===== src/rtl/fir_xifu_wb.sv =====
// fir_xifu_wb -- write-back stage of the FIR XIFU coprocessor.
//
// Holds one offloaded instruction taken from the EX/WB register until its
// commit decision is known, its memory transaction has returned (XFIRLW and
// XFIRSW), and the core has accepted the X-interface result. On completion it
// writes the XIFU register file (load data for XFIRLW, dot product for
// XFIRDOTP) and returns the post-incremented address to core GPR rs1
// (XFIRLW/XFIRSW).
//
// Ports
//   clk_i, rst_ni            clock, asynchronous active-low reset
//   ex_*                     EX/WB entry handshake and payload
//   commit_*                 X-interface commit handshake (kill = 1 drops the entry)
//   mem_result_*             returned load/store data, id and bus error
//   rf_we_o/waddr_o/wdata_o  XIFU register-file write port (one-cycle strobe)
//   result_*                 X-interface result handshake and payload
//   busy_o                   an entry is held
//
// Build option
//   FIR_XIFU_WB_ERR_EN  when defined, a bus error on the memory result is
//                       reported on result_err_o and suppresses both the
//                       register-file write and the core GPR write. When
//                       undefined the error input is ignored.

module fir_xifu_wb #(
    parameter int unsigned ID_WIDTH = 4,
    parameter int unsigned XLEN     = 32,
    parameter int unsigned RF_AW    = 5
) (
    input  logic                clk_i,
    input  logic                rst_ni,

    input  logic                ex_valid_i,
    output logic                ex_ready_o,
    input  logic [ID_WIDTH-1:0] ex_id_i,
    input  logic [1:0]          ex_instr_i,
    input  logic [XLEN-1:0]     ex_result_i,
    input  logic [RF_AW-1:0]    ex_rd_i,
    input  logic [4:0]          ex_rs1_i,

    input  logic                commit_valid_i,
    input  logic [ID_WIDTH-1:0] commit_id_i,
    input  logic                commit_kill_i,

    input  logic                mem_result_valid_i,
    input  logic [ID_WIDTH-1:0] mem_result_id_i,
    input  logic [XLEN-1:0]     mem_result_rdata_i,
    input  logic                mem_result_err_i,

    output logic                rf_we_o,
    output logic [RF_AW-1:0]    rf_waddr_o,
    output logic [XLEN-1:0]     rf_wdata_o,

    output logic                result_valid_o,
    input  logic                result_ready_i,
    output logic [ID_WIDTH-1:0] result_id_o,
    output logic [XLEN-1:0]     result_data_o,
    output logic [4:0]          result_rd_o,
    output logic                result_we_o,
    output logic                result_err_o,

    output logic                busy_o
);

    typedef enum logic [1:0] {
        INSTR_NONE = 2'd0,
        INSTR_LW   = 2'd1,
        INSTR_SW   = 2'd2,
        INSTR_DOTP = 2'd3
    } instr_e;

    typedef enum logic [1:0] {
        S_IDLE,
        S_WAIT,
        S_RESP,
        S_DRAIN
    } state_e;

    state_e              state_q, state_d;

    // Held entry
    logic [ID_WIDTH-1:0] id_q;
    instr_e              instr_q;
    logic [XLEN-1:0]     result_q;
    logic [RF_AW-1:0]    rd_q;
    logic [4:0]          rs1_q;
    logic                commit_q;
    logic                kill_q;
    logic                mem_done_q;
    logic [XLEN-1:0]     rdata_q;

    // Early-commit slot
    logic                early_v_q;
    logic [ID_WIDTH-1:0] early_id_q;
    logic                early_kill_q;

    // Register-file write port
    logic                rf_we_q;
    logic [RF_AW-1:0]    rf_waddr_q;
    logic [XLEN-1:0]     rf_wdata_q;

    logic                accept;
    logic                held;
    logic                deciding;
    logic [ID_WIDTH-1:0] cur_id;
    instr_e              cur_instr;
    logic [XLEN-1:0]     cur_result;
    logic [RF_AW-1:0]    cur_rd;
    logic                needs_mem;
    logic                commit_match;
    logic                early_hit;
    logic                early_store;
    logic                mem_match;
    logic                mem_hit;
    logic                seen;
    logic                kill;
    logic                mem_done;
    logic [XLEN-1:0]     rdata_now;
    logic                rf_we_d;
    logic [XLEN-1:0]     rf_wdata_d;
    logic                err_q;
    logic                err_cur;
    logic                resp;
    logic                mem_instr_q;

    // The accept cycle is evaluated exactly like a WAIT cycle, with the
    // incoming EX payload and the early-commit slot standing in for the
    // latched fields, so a fully satisfied entry skips WAIT entirely.
    always_comb begin
        accept      = (state_q == S_IDLE) && ex_valid_i && (instr_e'(ex_instr_i) != INSTR_NONE);
        held        = accept || (state_q != S_IDLE);
        deciding    = accept || (state_q == S_WAIT);

        cur_id      = (state_q == S_IDLE) ? ex_id_i              : id_q;
        cur_instr   = (state_q == S_IDLE) ? instr_e'(ex_instr_i) : instr_q;
        cur_result  = (state_q == S_IDLE) ? ex_result_i          : result_q;
        cur_rd      = (state_q == S_IDLE) ? ex_rd_i              : rd_q;
        needs_mem   = (cur_instr == INSTR_LW) || (cur_instr == INSTR_SW);

        commit_match = commit_valid_i && held && (commit_id_i == cur_id);
        early_store  = commit_valid_i && !commit_match;
        early_hit    = accept && early_v_q && (early_id_q == ex_id_i);

        mem_match    = mem_result_valid_i && held && (mem_result_id_i == cur_id);
        mem_hit      = mem_match && needs_mem;

        if (state_q == S_IDLE) begin
            seen = early_hit || commit_match;
            kill = commit_match ? commit_kill_i : early_kill_q;
        end else begin
            seen = commit_q || commit_match;
            kill = commit_match ? commit_kill_i : kill_q;
        end

        mem_done  = ((state_q == S_WAIT) && mem_done_q) || mem_hit;
        rdata_now = mem_hit ? mem_result_rdata_i : rdata_q;
    end

    always_comb begin
        state_d    = state_q;
        rf_we_d    = 1'b0;
        rf_wdata_d = (cur_instr == INSTR_LW) ? rdata_now : cur_result;
        unique case (state_q)
            S_IDLE, S_WAIT: begin
                if (deciding) begin
                    if (seen && !kill && (!needs_mem || mem_done)) begin
                        state_d = S_RESP;
                        rf_we_d = (cur_instr == INSTR_DOTP) ||
                                  ((cur_instr == INSTR_LW) && !err_cur);
                    end else if (seen && kill) begin
                        state_d = (needs_mem && !mem_done) ? S_DRAIN : S_IDLE;
                    end else begin
                        state_d = S_WAIT;
                    end
                end
            end
            S_RESP: begin
                if (result_ready_i) begin
                    state_d = S_IDLE;
                end
            end
            S_DRAIN: begin
                if (mem_match) begin
                    state_d = S_IDLE;
                end
            end
            default: state_d = S_IDLE;
        endcase
    end

    always_ff @(posedge clk_i or negedge rst_ni) begin
        if (!rst_ni) begin
            state_q      <= S_IDLE;
            id_q         <= '0;
            instr_q      <= INSTR_NONE;
            result_q     <= '0;
            rd_q         <= '0;
            rs1_q        <= '0;
            commit_q     <= 1'b0;
            kill_q       <= 1'b0;
            mem_done_q   <= 1'b0;
            rdata_q      <= '0;
            early_v_q    <= 1'b0;
            early_id_q   <= '0;
            early_kill_q <= 1'b0;
            rf_we_q      <= 1'b0;
            rf_waddr_q   <= '0;
            rf_wdata_q   <= '0;
        end else begin
            state_q <= state_d;
            if (accept) begin
                id_q     <= ex_id_i;
                instr_q  <= instr_e'(ex_instr_i);
                result_q <= ex_result_i;
                rd_q     <= ex_rd_i;
                rs1_q    <= ex_rs1_i;
            end
            if (deciding) begin
                commit_q   <= seen;
                kill_q     <= kill;
                mem_done_q <= mem_done;
            end
            if (mem_hit) begin
                rdata_q <= mem_result_rdata_i;
            end
            // A fresh unmatched commit takes the slot even when the old
            // contents are consumed in the same cycle.
            if (early_store) begin
                early_v_q    <= 1'b1;
                early_id_q   <= commit_id_i;
                early_kill_q <= commit_kill_i;
            end else if (early_hit) begin
                early_v_q <= 1'b0;
            end
            rf_we_q <= rf_we_d;
            if (rf_we_d) begin
                rf_waddr_q <= cur_rd;
                rf_wdata_q <= rf_wdata_d;
            end
        end
    end

`ifdef FIR_XIFU_WB_ERR_EN
    always_comb begin
        err_cur = mem_hit ? mem_result_err_i : (accept ? 1'b0 : err_q);
    end

    always_ff @(posedge clk_i or negedge rst_ni) begin
        if (!rst_ni) begin
            err_q <= 1'b0;
        end else if (deciding) begin
            err_q <= err_cur;
        end
    end
`else
    logic unused_err;
    assign unused_err = mem_result_err_i;
    assign err_q      = 1'b0;
    assign err_cur    = 1'b0;
`endif

    assign resp        = (state_q == S_RESP);
    assign mem_instr_q = (instr_q == INSTR_LW) || (instr_q == INSTR_SW);

    assign ex_ready_o     = (state_q == S_IDLE);
    assign busy_o         = (state_q != S_IDLE);

    assign rf_we_o        = rf_we_q;
    assign rf_waddr_o     = rf_waddr_q;
    assign rf_wdata_o     = rf_wdata_q;

    assign result_valid_o = resp;
    assign result_id_o    = resp ? id_q : '0;
    assign result_data_o  = (resp && mem_instr_q) ? result_q : '0;
    assign result_rd_o    = (resp && mem_instr_q) ? rs1_q : '0;
    assign result_we_o    = resp && mem_instr_q && !err_q;
    assign result_err_o   = resp && err_q;

endmodule


===== config.mk =====
export PLATFORM = ihp-sg13g2
export DESIGN_NAME = fir_xifu_wb
export DESIGN_NICKNAME = d
export VERILOG_FILES = /design/src/rtl/fir_xifu_wb.sv
export SDC_FILE = /design/constraint.sdc
export NUM_CORES = 1
export LEC_CHECK = 0
export BUFFER_PORTS_ARGS = -buffer_cell sg13g2_buf_2
export CAP_MARGIN = 10
export CORE_MARGIN = 20
export CORE_UTILIZATION = 55
export DETAILED_ROUTE_END_ITERATION = 12
export PLACE_DENSITY_LB_ADDON = 0.15
export SYNTH_ARGS = -nofsm -noshare
export SYNTH_HDL_FRONTEND = slang
export SYNTH_SLANG_ARGS = --single-unit
export TNS_END_PERCENT = 50

===== constraint.sdc =====
create_clock -name clk_i -period 3 [get_ports clk_i]
set_input_delay 0.45 -clock clk_i [delete_from_list [all_inputs] [get_ports clk_i]]
set_output_delay 0.45 -clock clk_i [all_outputs]
set_load 0.05 [all_outputs]

==> flow_summary.toml, run 1 <==
[status]
status = "complete, but fails checks"
violations = "max-fanout violations"

[route]
drtPass1Iterations = 4
drt-initial-drc-count = 169
dr_wl_metal4_um = 257
metal2Wirelength_um = 13060
route.metal3.wl_um = 10820
vias = 4327
ant_nets = 0
wl_per_cell_um = 33.42
viasPerCell = 5.993
wirelength_um = 24130
remaining_drc_errors = 0

[setup_path]
r2r_cells = 11
crit_fanout = 8
end_kind = "register"
critical_path_class = "register to register"
r2r_start = "state_q[1]"
r2r-end = "rf_wdata_o[11]"
r2r_slack_ps = 500
critPathRequiredTime_ps = 3240
cp.arrival_ps = 2740
critPathLaunchType = "register"

[power_and_ir_drop]
p_switching_w = 0.002217
pwr-share-seq_pct = 42.8
p_comb_share_pct = 30.8
p_int_w = 0.006156
p_sw_share_pct = 26.48
ir_worst_vdd_mv = 4.133
pwr-share-clk_pct = 26.3
leakage_nw = 472.5
powerDensity_mw_per_mm2 = 573.6

[flow_run]
cap_violations = 0

[sta]
period_needed_ps = 2502
fin_setup_tns_ps = 0
finalWorstSetupSlack_ps = 498.1
drv_fanout = 1
rsz0062_at_grt = "no"
setup_viol = 0
slew_headroom_pct = 82.91
period_share_pct = 83.40
tightest_slew_ps = 428.4
drv_slew = 0
skew_ps = 8.954
finalHoldViolCount = 0
fmax_mhz = 399.7

[grt]
grt_overflow = 0
grt_pass1_vias = 4920
grt_antenna_before_repair = 0
grt_first_pass_wirelength_um = 36490
grt_max_degree = 17
grt_usage_pct = 9.648

[cts]
cts_made_buffers = 49
cts_resized = 0
htreeDepth = 5
clock_path_buffers = 3
postCtsSetupBuffers = 0
clkTransAtPathRegs_ps = 20
clock_sinks = 129
root_buffer = "buf_8"
cts_tree = "done"
ctsHoldBuffers = 0
clk_latency_ps = 360

[synth]
yosysWarnings = 1
netlist_instances = 470
yosysSeqAreaShare_pct = 55.17
synthesis.area_mm2 = 0.01145
ys_types = 28
avgSynthCellArea_um2 = 24.37
synth_nets = 566
yosys_register_bits = 129

[cells_and_area]
antenna_cells = 0
syn_to_final_growth_pct = 27.45
final_common_cell = "mux2_1"
layout_common_cells = "mux2_1, buf_2, dfrbpq_1"
nets = 819
drive_above_1_share_pct = 32.69

[place]
portBuffers = 177
gp_congestion = 0.5429
post-place-ws_ps = 499.7
dp_hpwl_um = 18500

[min_path]
hold_end = "rs1_q[1]"
hold_depth = 2
hp-class = "primary input to register"
holdCritStartpoint = "ex_rs1_i[1]"

[die]
coreArea_mm2 = 0.02014
tap_cells = 0
dieWidth_um = 184.3
start_util_pct = 56.87
row_count = 37
io_pins = 180
die_area_mm2 = 0.03397
die_h_um = 184.3
power by group through the flow:
stage,Clock (W),Combinational [W],Sequential (W)
2_1_floorplan,0,0.00172,0.00383
3_3_place_gp,0,0.00254,0.00357
3_5_place_dp,0,0.00258,0.00359
4_1_cts,0.00222,0.00260,0.00359
5_1_grt,0.00231,0.00275,0.00364
6_report,0.00221,0.00258,0.00359
logic make-up after synthesis:
group	count (synthesis)	synth area share, %
AOI/OAI and AO/OA	15	1.235
xor gates and xnor gates	18	2.281
buffers and inverters	34	3.564
DFF	129	55.17
muxes	201	31.84
other	1	0.06336
and+or+nand+nor	72	5.845
metal layers:
metal	vias to the layer above	track usage (%)	share of wire, %
Metal2	2032	23.77	54
Metal5	-	0	0
Metal4	0	0.1470	1.1
Metal1	2262	-	-
Metal3	33	15.62	45
worst max path at each step:
stage / startpoint / endpoint / slack [ps] / cells after the start
6_report: state_q[1] / rf_wdata_o[11] / 500 / 11
5_1_grt: state_q[1] / rf_wdata_o[11] / 320 / 11
4_1_cts: state_q[1] / rf_wdata_o[11] / 490 / 11
3_5_place_dp: state_q[1] / rf_wdata_o[12] / 500 / 11
3_3_place_gp: state_q[1] / rf_wdata_o[5] / 560 / 11
2_1_floorplan: state_q[1] / rf_wdata_o[10] / 1020 / 13
worst max-delay path, cell delays in order (launching register included):
cell and delay, ps:
dfrbpq_1 230, or2_1 230, inv_4 100, buf_1 220, nand2_1 120, nand3_1 120, nor4_2 250, mux2_1 230
nor4_2 280, buf_2 190, buf_1 200, mux2_1 210
through the flow:
stage / hold WS, ps / area [um^2] / utilization (%) / instances / total power [W]
final: 278.9 / 14600 / 72.49 / 722 / 0.008374
after floorplan: 266.0 / 11450 / - / 470 / 0.005551
after global placement: 277.9 / 13090 / 64.99 / 672 / 0.006111
after global routing: 250.9 / 14600 / 72.49 / 722 / 0.008703
after CTS: 260.3 / 14600 / 72.49 / 722 / 0.008412
after detailed placement: 282.7 / 13090 / 64.99 / 672 / 0.006180
cell usage after synthesis:
library cell  count  area, um^2
nand4_1           2       21.77
nand2b_1          1       9.072
a22oi_1           1       10.85
a21o_1            1       12.70
inv_1             3       16.33
o21ai_1           7       63.50
and2_1           42       381.0
dfrbpq_1        129        6320
inv_4             1       10.89
xor2_1           12       174.2
tielo             1       7.258
nor4_1            1       10.89
or2_1             2       18.14
and3_1            1       12.70
mux2_1          201        3647
buf_4             2       29.03
nor2_2            1       10.89
nor2b_1           2       18.14
buf_8             9       212.3
a21oi_1           6       54.43
nor3_1            3       27.22
buf_1            18       130.6
nand2_1           9       65.32
nor4_2            2       43.55
buf_2             1       9.072
nor2_1            2       14.52
xnor2_1           6       87.09
nand3_1           4       36.29
registers in the layout (all words and copies together) (netlist names), 2 cells and up:
name and flops:
early_id_q 4, id_q 4, instr_q 2, rd_q 5
rdata_q 32, result_q 32, rf_waddr_o 5, rf_wdata_o 32
rs1_q 5, state_q 2
cell type report:
type / count / area [um^2]
Clock buffer: 49 / 1504
Clock inverter: 1 / 5.443
Fill cell: 858 / 5541
Inverter: 4 / 27.22
Multi-Input combinational cell: 306 / 4719
Sequential cell: 129 / 6320
Tie cell: 1 / 7.258
Timing Repair Buffer: 232 / 2016
Power figures use the tool's default switching activity.
==> run 2, diff against run 1 <==
ABC_AREA = 1   (was default)
CORE_UTILIZATION = 50   (was 55)
clock period = 2.3 ns   (was 3 ns; I/O delays follow)
==> run 2 against run 1 <==
Net effect:
- the run still ends with max-fanout violations unresolved
- sequential power is 27% higher
- clock-buffer cell count did not move
- via count increased by 40%
- routed wire length is 14% higher
- critical endpoint is now result_data_o[29]
- largest cell class unchanged
==> flow_summary.toml, run 2 <==
[setup_path]
cp_num_buf_inv = 6
r2r_slack_ps = 360
r2r_start = "state_q[1]"
r2r_cells = 14
critPathRequiredTime_ps = 1960
cp.arrival_ps = 1680
r2r-end = "rf_wdata_o[9]"
end_kind = "output pin"
critPathLaunchType = "register"
cp_top_family = "buffers and inverters"
crit_fanout = 8
crit_chain = "inv_4 -> nor2_1 -> inv_1 -> nor2_1 -> inv_1 -> buf_4 -> buf_2 -> nor2_1 -> buf_2"
crit_top_cell = "nor2_1"
critPathSlowestCell = "dfrbpq_1"
critical_path_class = "register to output pin"
slowest_delay_ps = 240

[synth]
yosys_most_used_dff = "dfrbpq_1"
yosysWarnings = 1
synth_nets = 945
synth_top_cell_by_area = "dfrbpq_1"
ys_types = 27
avgSynthCellArea_um2 = 14.90
yosysSeqAreaShare_pct = 49.96
ys_top_cells_by_area = "dfrbpq_1, nand2_1, mux2_1, inv_1, o21ai_1"
synth.most_common_cell = "nand2_1"
synth.top_cell.area_share_pct = 49.96
synthTopCellsByCount = "nand2_1, dfrbpq_1, inv_1"
yosys_register_bits = 129
synthesis.area_mm2 = 0.01265
netlist_instances = 849

[cts]
root_buffer = "buf_8"
htreeDepth = 5
clock_path_buffers = 3
cts_tree = "done"
clkTransAtPathRegs_ps = 20
ctsHoldBuffers = 0
clk_latency_ps = 370
clock_sinks = 129
postCtsSetupBuffers = 0
cts_made_buffers = 49
cts_resized = 0

[grt]
grt_pass1_vias = 6553
grt_usage_pct = 9.413
grt_antenna_before_repair = 0
metal2_usage_pct = 22.66
grt_first_pass_wirelength_um = 42280
grt_max_degree = 17
grt_util_metal3_pct = 15.53
busiest_layer = "Metal2"
use_metal4_pct = 0.2596
grt_overflow = 0

[power_and_ir_drop]
pwr-share-clk_pct = 26.2
leakage_nw = 648.2
ir_worst_vdd_mv = 8.078
p_int_w = 0.007706
p_switching_w = 0.003229
p_sw_share_pct = 29.53
powerDensity_mw_per_mm2 = 685.9
p_comb_share_pct = 31.9
pwr-share-seq_pct = 41.8

[place]
dp.cells = 1072
dp_hpwl_um = 21950
postPlaceCellArea_mm2 = 0.01443
portBuffers = 177
gp_congestion = 0.5644

[die]
io_pins = 180
tap_cells = 0
coreArea_mm2 = 0.02462
dieWidth_um = 199.1
row_count = 41
start_util_pct = 51.37
die_h_um = 199.1
die_area_mm2 = 0.03962

[sta]
finalHoldViolCount = 0
tightest_slew_ps = 290.6
fmax_mhz = 493.9
rsz0062_at_grt = "no"
period_share_pct = 88.04
fin_setup_tns_ps = 0
drv_fanout = 1
setup_viol = 0
period_needed_ps = 2025
slew_headroom_pct = 88.41
skew_ps = 4.727
drv_slew = 0

[route]
viasPerCell = 5.414
remaining_drc_errors = 0
wirelength_um = 27620
vias = 6075
drt-initial-drc-count = 172
ant_nets = 0
drtPass1Iterations = 4
wl_per_cell_um = 24.62

[cells_and_area]
final_area_mm2 = 0.01594
antenna_cells = 0
nets = 1219
syn_to_final_growth_pct = 26.05
final_common_cell = "nand2_1"
fin_cells = 1122
layout_common_cells = "nand2_1, buf_2, dfrbpq_1"
fill_cells = 1298
drive_above_1_share_pct = 22.55

[status]
violations = "max-fanout violations"
status = "complete, but fails checks"

[min_path]
holdCritStartpoint = "ex_rs1_i[4]"
hold_depth = 2
hp-class = "primary input to register"
hold_end = "rs1_q[4]"

[flow_run]
cap_violations = 0
## run 2: cell count changes after synthesis, moves of 9 or more
cell / previous run / this run
nand2b_1: 1 / 35
nor2_1: 2 / 50
xor2_1: 12 / 2
nor2b_1: 2 / 11
nand2_1: 9 / 238
and2_1: 42 / 33
nand2_2: 0 / 10
mux2_1: 201 / 44
inv_1: 3 / 90
nand3_1: 4 / 48
nand4_1: 2 / 33
o21ai_1: 7 / 50
buf_1: 18 / 27
## run 2: through the flow
step / hold slack [ps] / setup WS, ps / util (%) / total power, W
2_1_floorplan: 267.9 / 27.22 / - / 0.007144
3_3_place_gp: 278.1 / 332.4 / 58.62 / 0.008045
3_5_place_dp: 280.7 / 319.1 / 58.62 / 0.008099
4_1_cts: 147.2 / 212.1 / 64.75 / 0.01100
5_1_grt: 143.8 / 105.9 / 64.75 / 0.01153
6_report: 172.0 / 275.2 / 64.75 / 0.01094
## run 2: worst max path at each step
stage | from | endpoint | slack [ps] | depth (start not counted)
after global routing | state_q[1] | result_data_o[26] | 110 | 9
after floorplan | state_q[1] | result_data_o[10] | 30 | 7
final | state_q[1] | result_data_o[29] | 280 | 9
after global placement | state_q[1] | rf_wdata_o[15] | 330 | 10
after detailed placement | state_q[1] | rf_wdata_o[11] | 320 | 10
after CTS | state_q[1] | result_data_o[25] | 210 | 9
## run 2: worst register-to-register path: cells and delay by family, from the launching register on
family                 cells  stage delay [ps]
AND/OR/NAND/NOR            9              860
buffers and inverters      4              690
flip-flops                 1              220
XOR/XNOR                   1               70
## run 2: kinds of logic (layout without fill, tap and decap cells)
group	count (synthesis)	count (layout)	share of synthesized area [%]
simple gates	466	466	30.11
buf+inv	140	413	8.191
flops	129	129	49.96
compound gates	60	60	4.332
mux	44	44	6.312
xor+xnor	9	9	1.033
other cells	1	1	0.05738
## run 2: power by group through the flow
stage          combinational (W)  clock [W]  sequential [W]
2_1_floorplan            0.00229          0         0.00485
3_5_place_dp             0.00350          0         0.00460
5_1_grt                  0.00388    0.00301         0.00464
6_report                 0.00349    0.00287         0.00457
4_1_cts                  0.00353    0.00289         0.00458
3_3_place_gp             0.00346          0         0.00458
## run 2: metal layers
metal | share of wire, % | up-vias | wire length [um]
Metal2 | 53 | 2665 | 14600
Metal1 | - | 3336 | -
Metal4 | 1.8 | 0 | 504
Metal5 | 0 | - | 0
Metal3 | 45 | 74 | 12520
## run 2: final cells by class
class	count	area (um^2)	share of cell area (%)
sequential	129	6320	39.64
multi-input combinational	579	5285	33.15
timing repair buffer	271	2310	14.49
clock buffer	49	1504	9.434
inverter	92	511.7	3.209
tie	1	7.258	0.04552
clock inverter	1	5.443	0.03414
==> run 3, diff against run 2 <==
SETUP_SLACK_MARGIN = 0.4   (was default)
==> run 3 against run 2 <==
Net effect:
- the flow still finishes with violations (max-fanout violations)
- die area stayed put
- clock skew up 2.6 ps
- sequential cell count stayed put
- power is 1.5% higher
- non-clock buffer count up 10
- final area is 1.9% higher
- setup slack better by 240 ps
- utilization grew 1.3 points
- sequential share of layout area down 0.75 points
- clock-buffer cell count stayed put
- routed wire length is 2.7% higher
- critical path type unchanged
- critical endpoint is now result_data_o[0]
- largest power group unchanged
==> flow_summary.toml, run 3 (synthesized netlist as in run 2, its figures left out) <==
[die]
start_util_pct = 51.37
die_h_um = 199.1
row_count = 41
io_pins = 180
coreArea_mm2 = 0.02462
die_area_mm2 = 0.03962
tap_cells = 0
dieWidth_um = 199.1

[status]
status = "complete, but fails checks"
violations = "max-fanout violations"

[cells_and_area]
final_area_mm2 = 0.01625
antenna_cells = 0
layout_common_cells = "nand2_1, buf_2, dfrbpq_1"
fill_cells = 1281
syn_to_final_growth_pct = 28.50
final_common_cell = "nand2_1"
nets = 1229
drive_above_1_share_pct = 26.86

[flow_run]
cap_violations = 0

[setup_path]
crit_chain = "inv_4 -> nor2_2 -> inv_2 -> nor2_2 -> inv_4 -> buf_4 -> buf_4 -> nor2_1 -> buf_4"
critPathSlowestCell = "dfrbpq_1"
critPathLaunchType = "register"
crit_top_cell = "buf_4"
cp_top_family = "buffers and inverters"
end_kind = "output pin"
cp_num_buf_inv = 6
cp.arrival_ps = 1440
crit_fanout = 8
critical_path_class = "register to output pin"
slowest_delay_ps = 230
critPathRequiredTime_ps = 1960

[cts]
root_buffer = "buf_8"
htreeDepth = 5
cts_tree = "done"
ctsHoldBuffers = 0
clkTransAtPathRegs_ps = 20
clock_sinks = 129
clk_latency_ps = 370
cts_made_buffers = 49
clock_path_buffers = 3

[place]
postPlaceCellArea_mm2 = 0.01455
dp_hpwl_um = 22270
portBuffers = 177
gp_congestion = 0.5594

[route]
viasPerCell = 5.426
ant_nets = 0
wirelength_um = 28380
remaining_drc_errors = 0
vias = 6142
drtPass1Iterations = 4
wl_per_cell_um = 25.07
drt-initial-drc-count = 263

[power_and_ir_drop]
leakage_nw = 634.0
powerDensity_mw_per_mm2 = 683.2
ir_worst_vdd_mv = 6.569

[sta]
period_needed_ps = 1785
setup_viol = 0
fmax_mhz = 560.1
drv_slew = 0
finalHoldViolCount = 0
rsz0062_at_grt = "yes"
fin_setup_tns_ps = 0
period_share_pct = 77.62
slew_headroom_pct = 88.52
drv_fanout = 1
skew_ps = 7.293
tightest_slew_ps = 287.9

[grt]
grt_usage_pct = 9.631
grt_antenna_before_repair = 0
grt_pass1_vias = 6545
grt_first_pass_wirelength_um = 43330
grt_overflow = 0
grt_max_degree = 17

[min_path]
hp-class = "primary input to register"
==> run 3: changes by cell type in the layout (fill, tap and decap cells not counted) <==
cell	change
nor2_1	-33
nor2_2	+33
buf_4	+8
buf_1	-4
buf_2	+4
buf_8	+2
inv_1	-2
dfrbpq_1	-1
dfrbpq_2	+1
inv_2	+1
inv_4	+1
nor4_1	-1
nor4_2	+1
==> run 3: path summary, 6_finish.rpt <==
| kind | startpoint | endpoint | slack, ps | cells past startpoint |
|---|---|---|---|---|
| min in group asynchronous | rst_ni | early_v_q | 420 | 2 |
| max in group asynchronous | rst_ni | rdata_q[31] | 1360 | 4 |
| setup / recovery | state_q[1] | result_data_o[0] | 510 | 9 |
| setup reg to reg | state_q[1] | rf_wdata_o[27] | 550 | 12 |
| hold / removal | commit_kill_i | early_kill_q | 170 | 3 |
| hold reg to reg | rf_waddr_o[1] | rf_waddr_o[1] | 280 | 2 |
==> run 3: cell type report <==
class	count	area [um^2]	area share (%)
clock inverters	1	5.443	0.03349
multi-input cells	579	5416	33.32
inverters	92	518.9	3.193
clock buffers	49	1504	9.254
repair buffers	281	2480	15.26
flip-flops and latches	129	6321	38.89
tie cells	1	7.258	0.04465
==> run 3: layer usage <==
metal | wire (um) | track usage [%] | vias to the layer above
Metal5 | 0 | 0 | -
Metal4 | 328 | 0 | 0
Metal3 | 12960 | 16.07 | 62
Metal2 | 15080 | 23.22 | 2727
Metal1 | - | - | 3353
==> run 3: worst reg2reg max path: cells and delay by family, from the launching register on <==
kind | cells | stage delay, ps
buf+inv | 4 | 590
simple gates | 6 | 470
flops | 1 | 230
compound gates | 1 | 190
xor+xnor | 1 | 150
==> run 3: through the flow <==
step	instances	total power (W)	hold WS [ps]	setup WS, ps	utilization, %
after floorplan	849	0.007187	267.9	492.5	-
after global placement	1072	0.008054	274.5	243.1	59.10
after detailed placement	1072	0.008125	277.8	238.1	59.10
after CTS	1127	0.01109	145.2	405.5	65.50
after global routing	1132	0.01167	145.0	402.9	66.01
final	1132	0.01110	170.8	514.7	66.01
==> run 3: power breakdown <==
group          total (W)  switching, W  internal [W]
clock            0.00290      0.000840       0.00206
combinational    0.00362       0.00224       0.00138
sequential       0.00459      0.000253       0.00433
==> run 3: timing repair <==
item / CTS / global route
resized for setup: 6 / 25
pin swaps: 3 / 6
gates cloned: 0 / 0
setup endpoints to repair: 84 / 78
setup buffers: 5 / 5
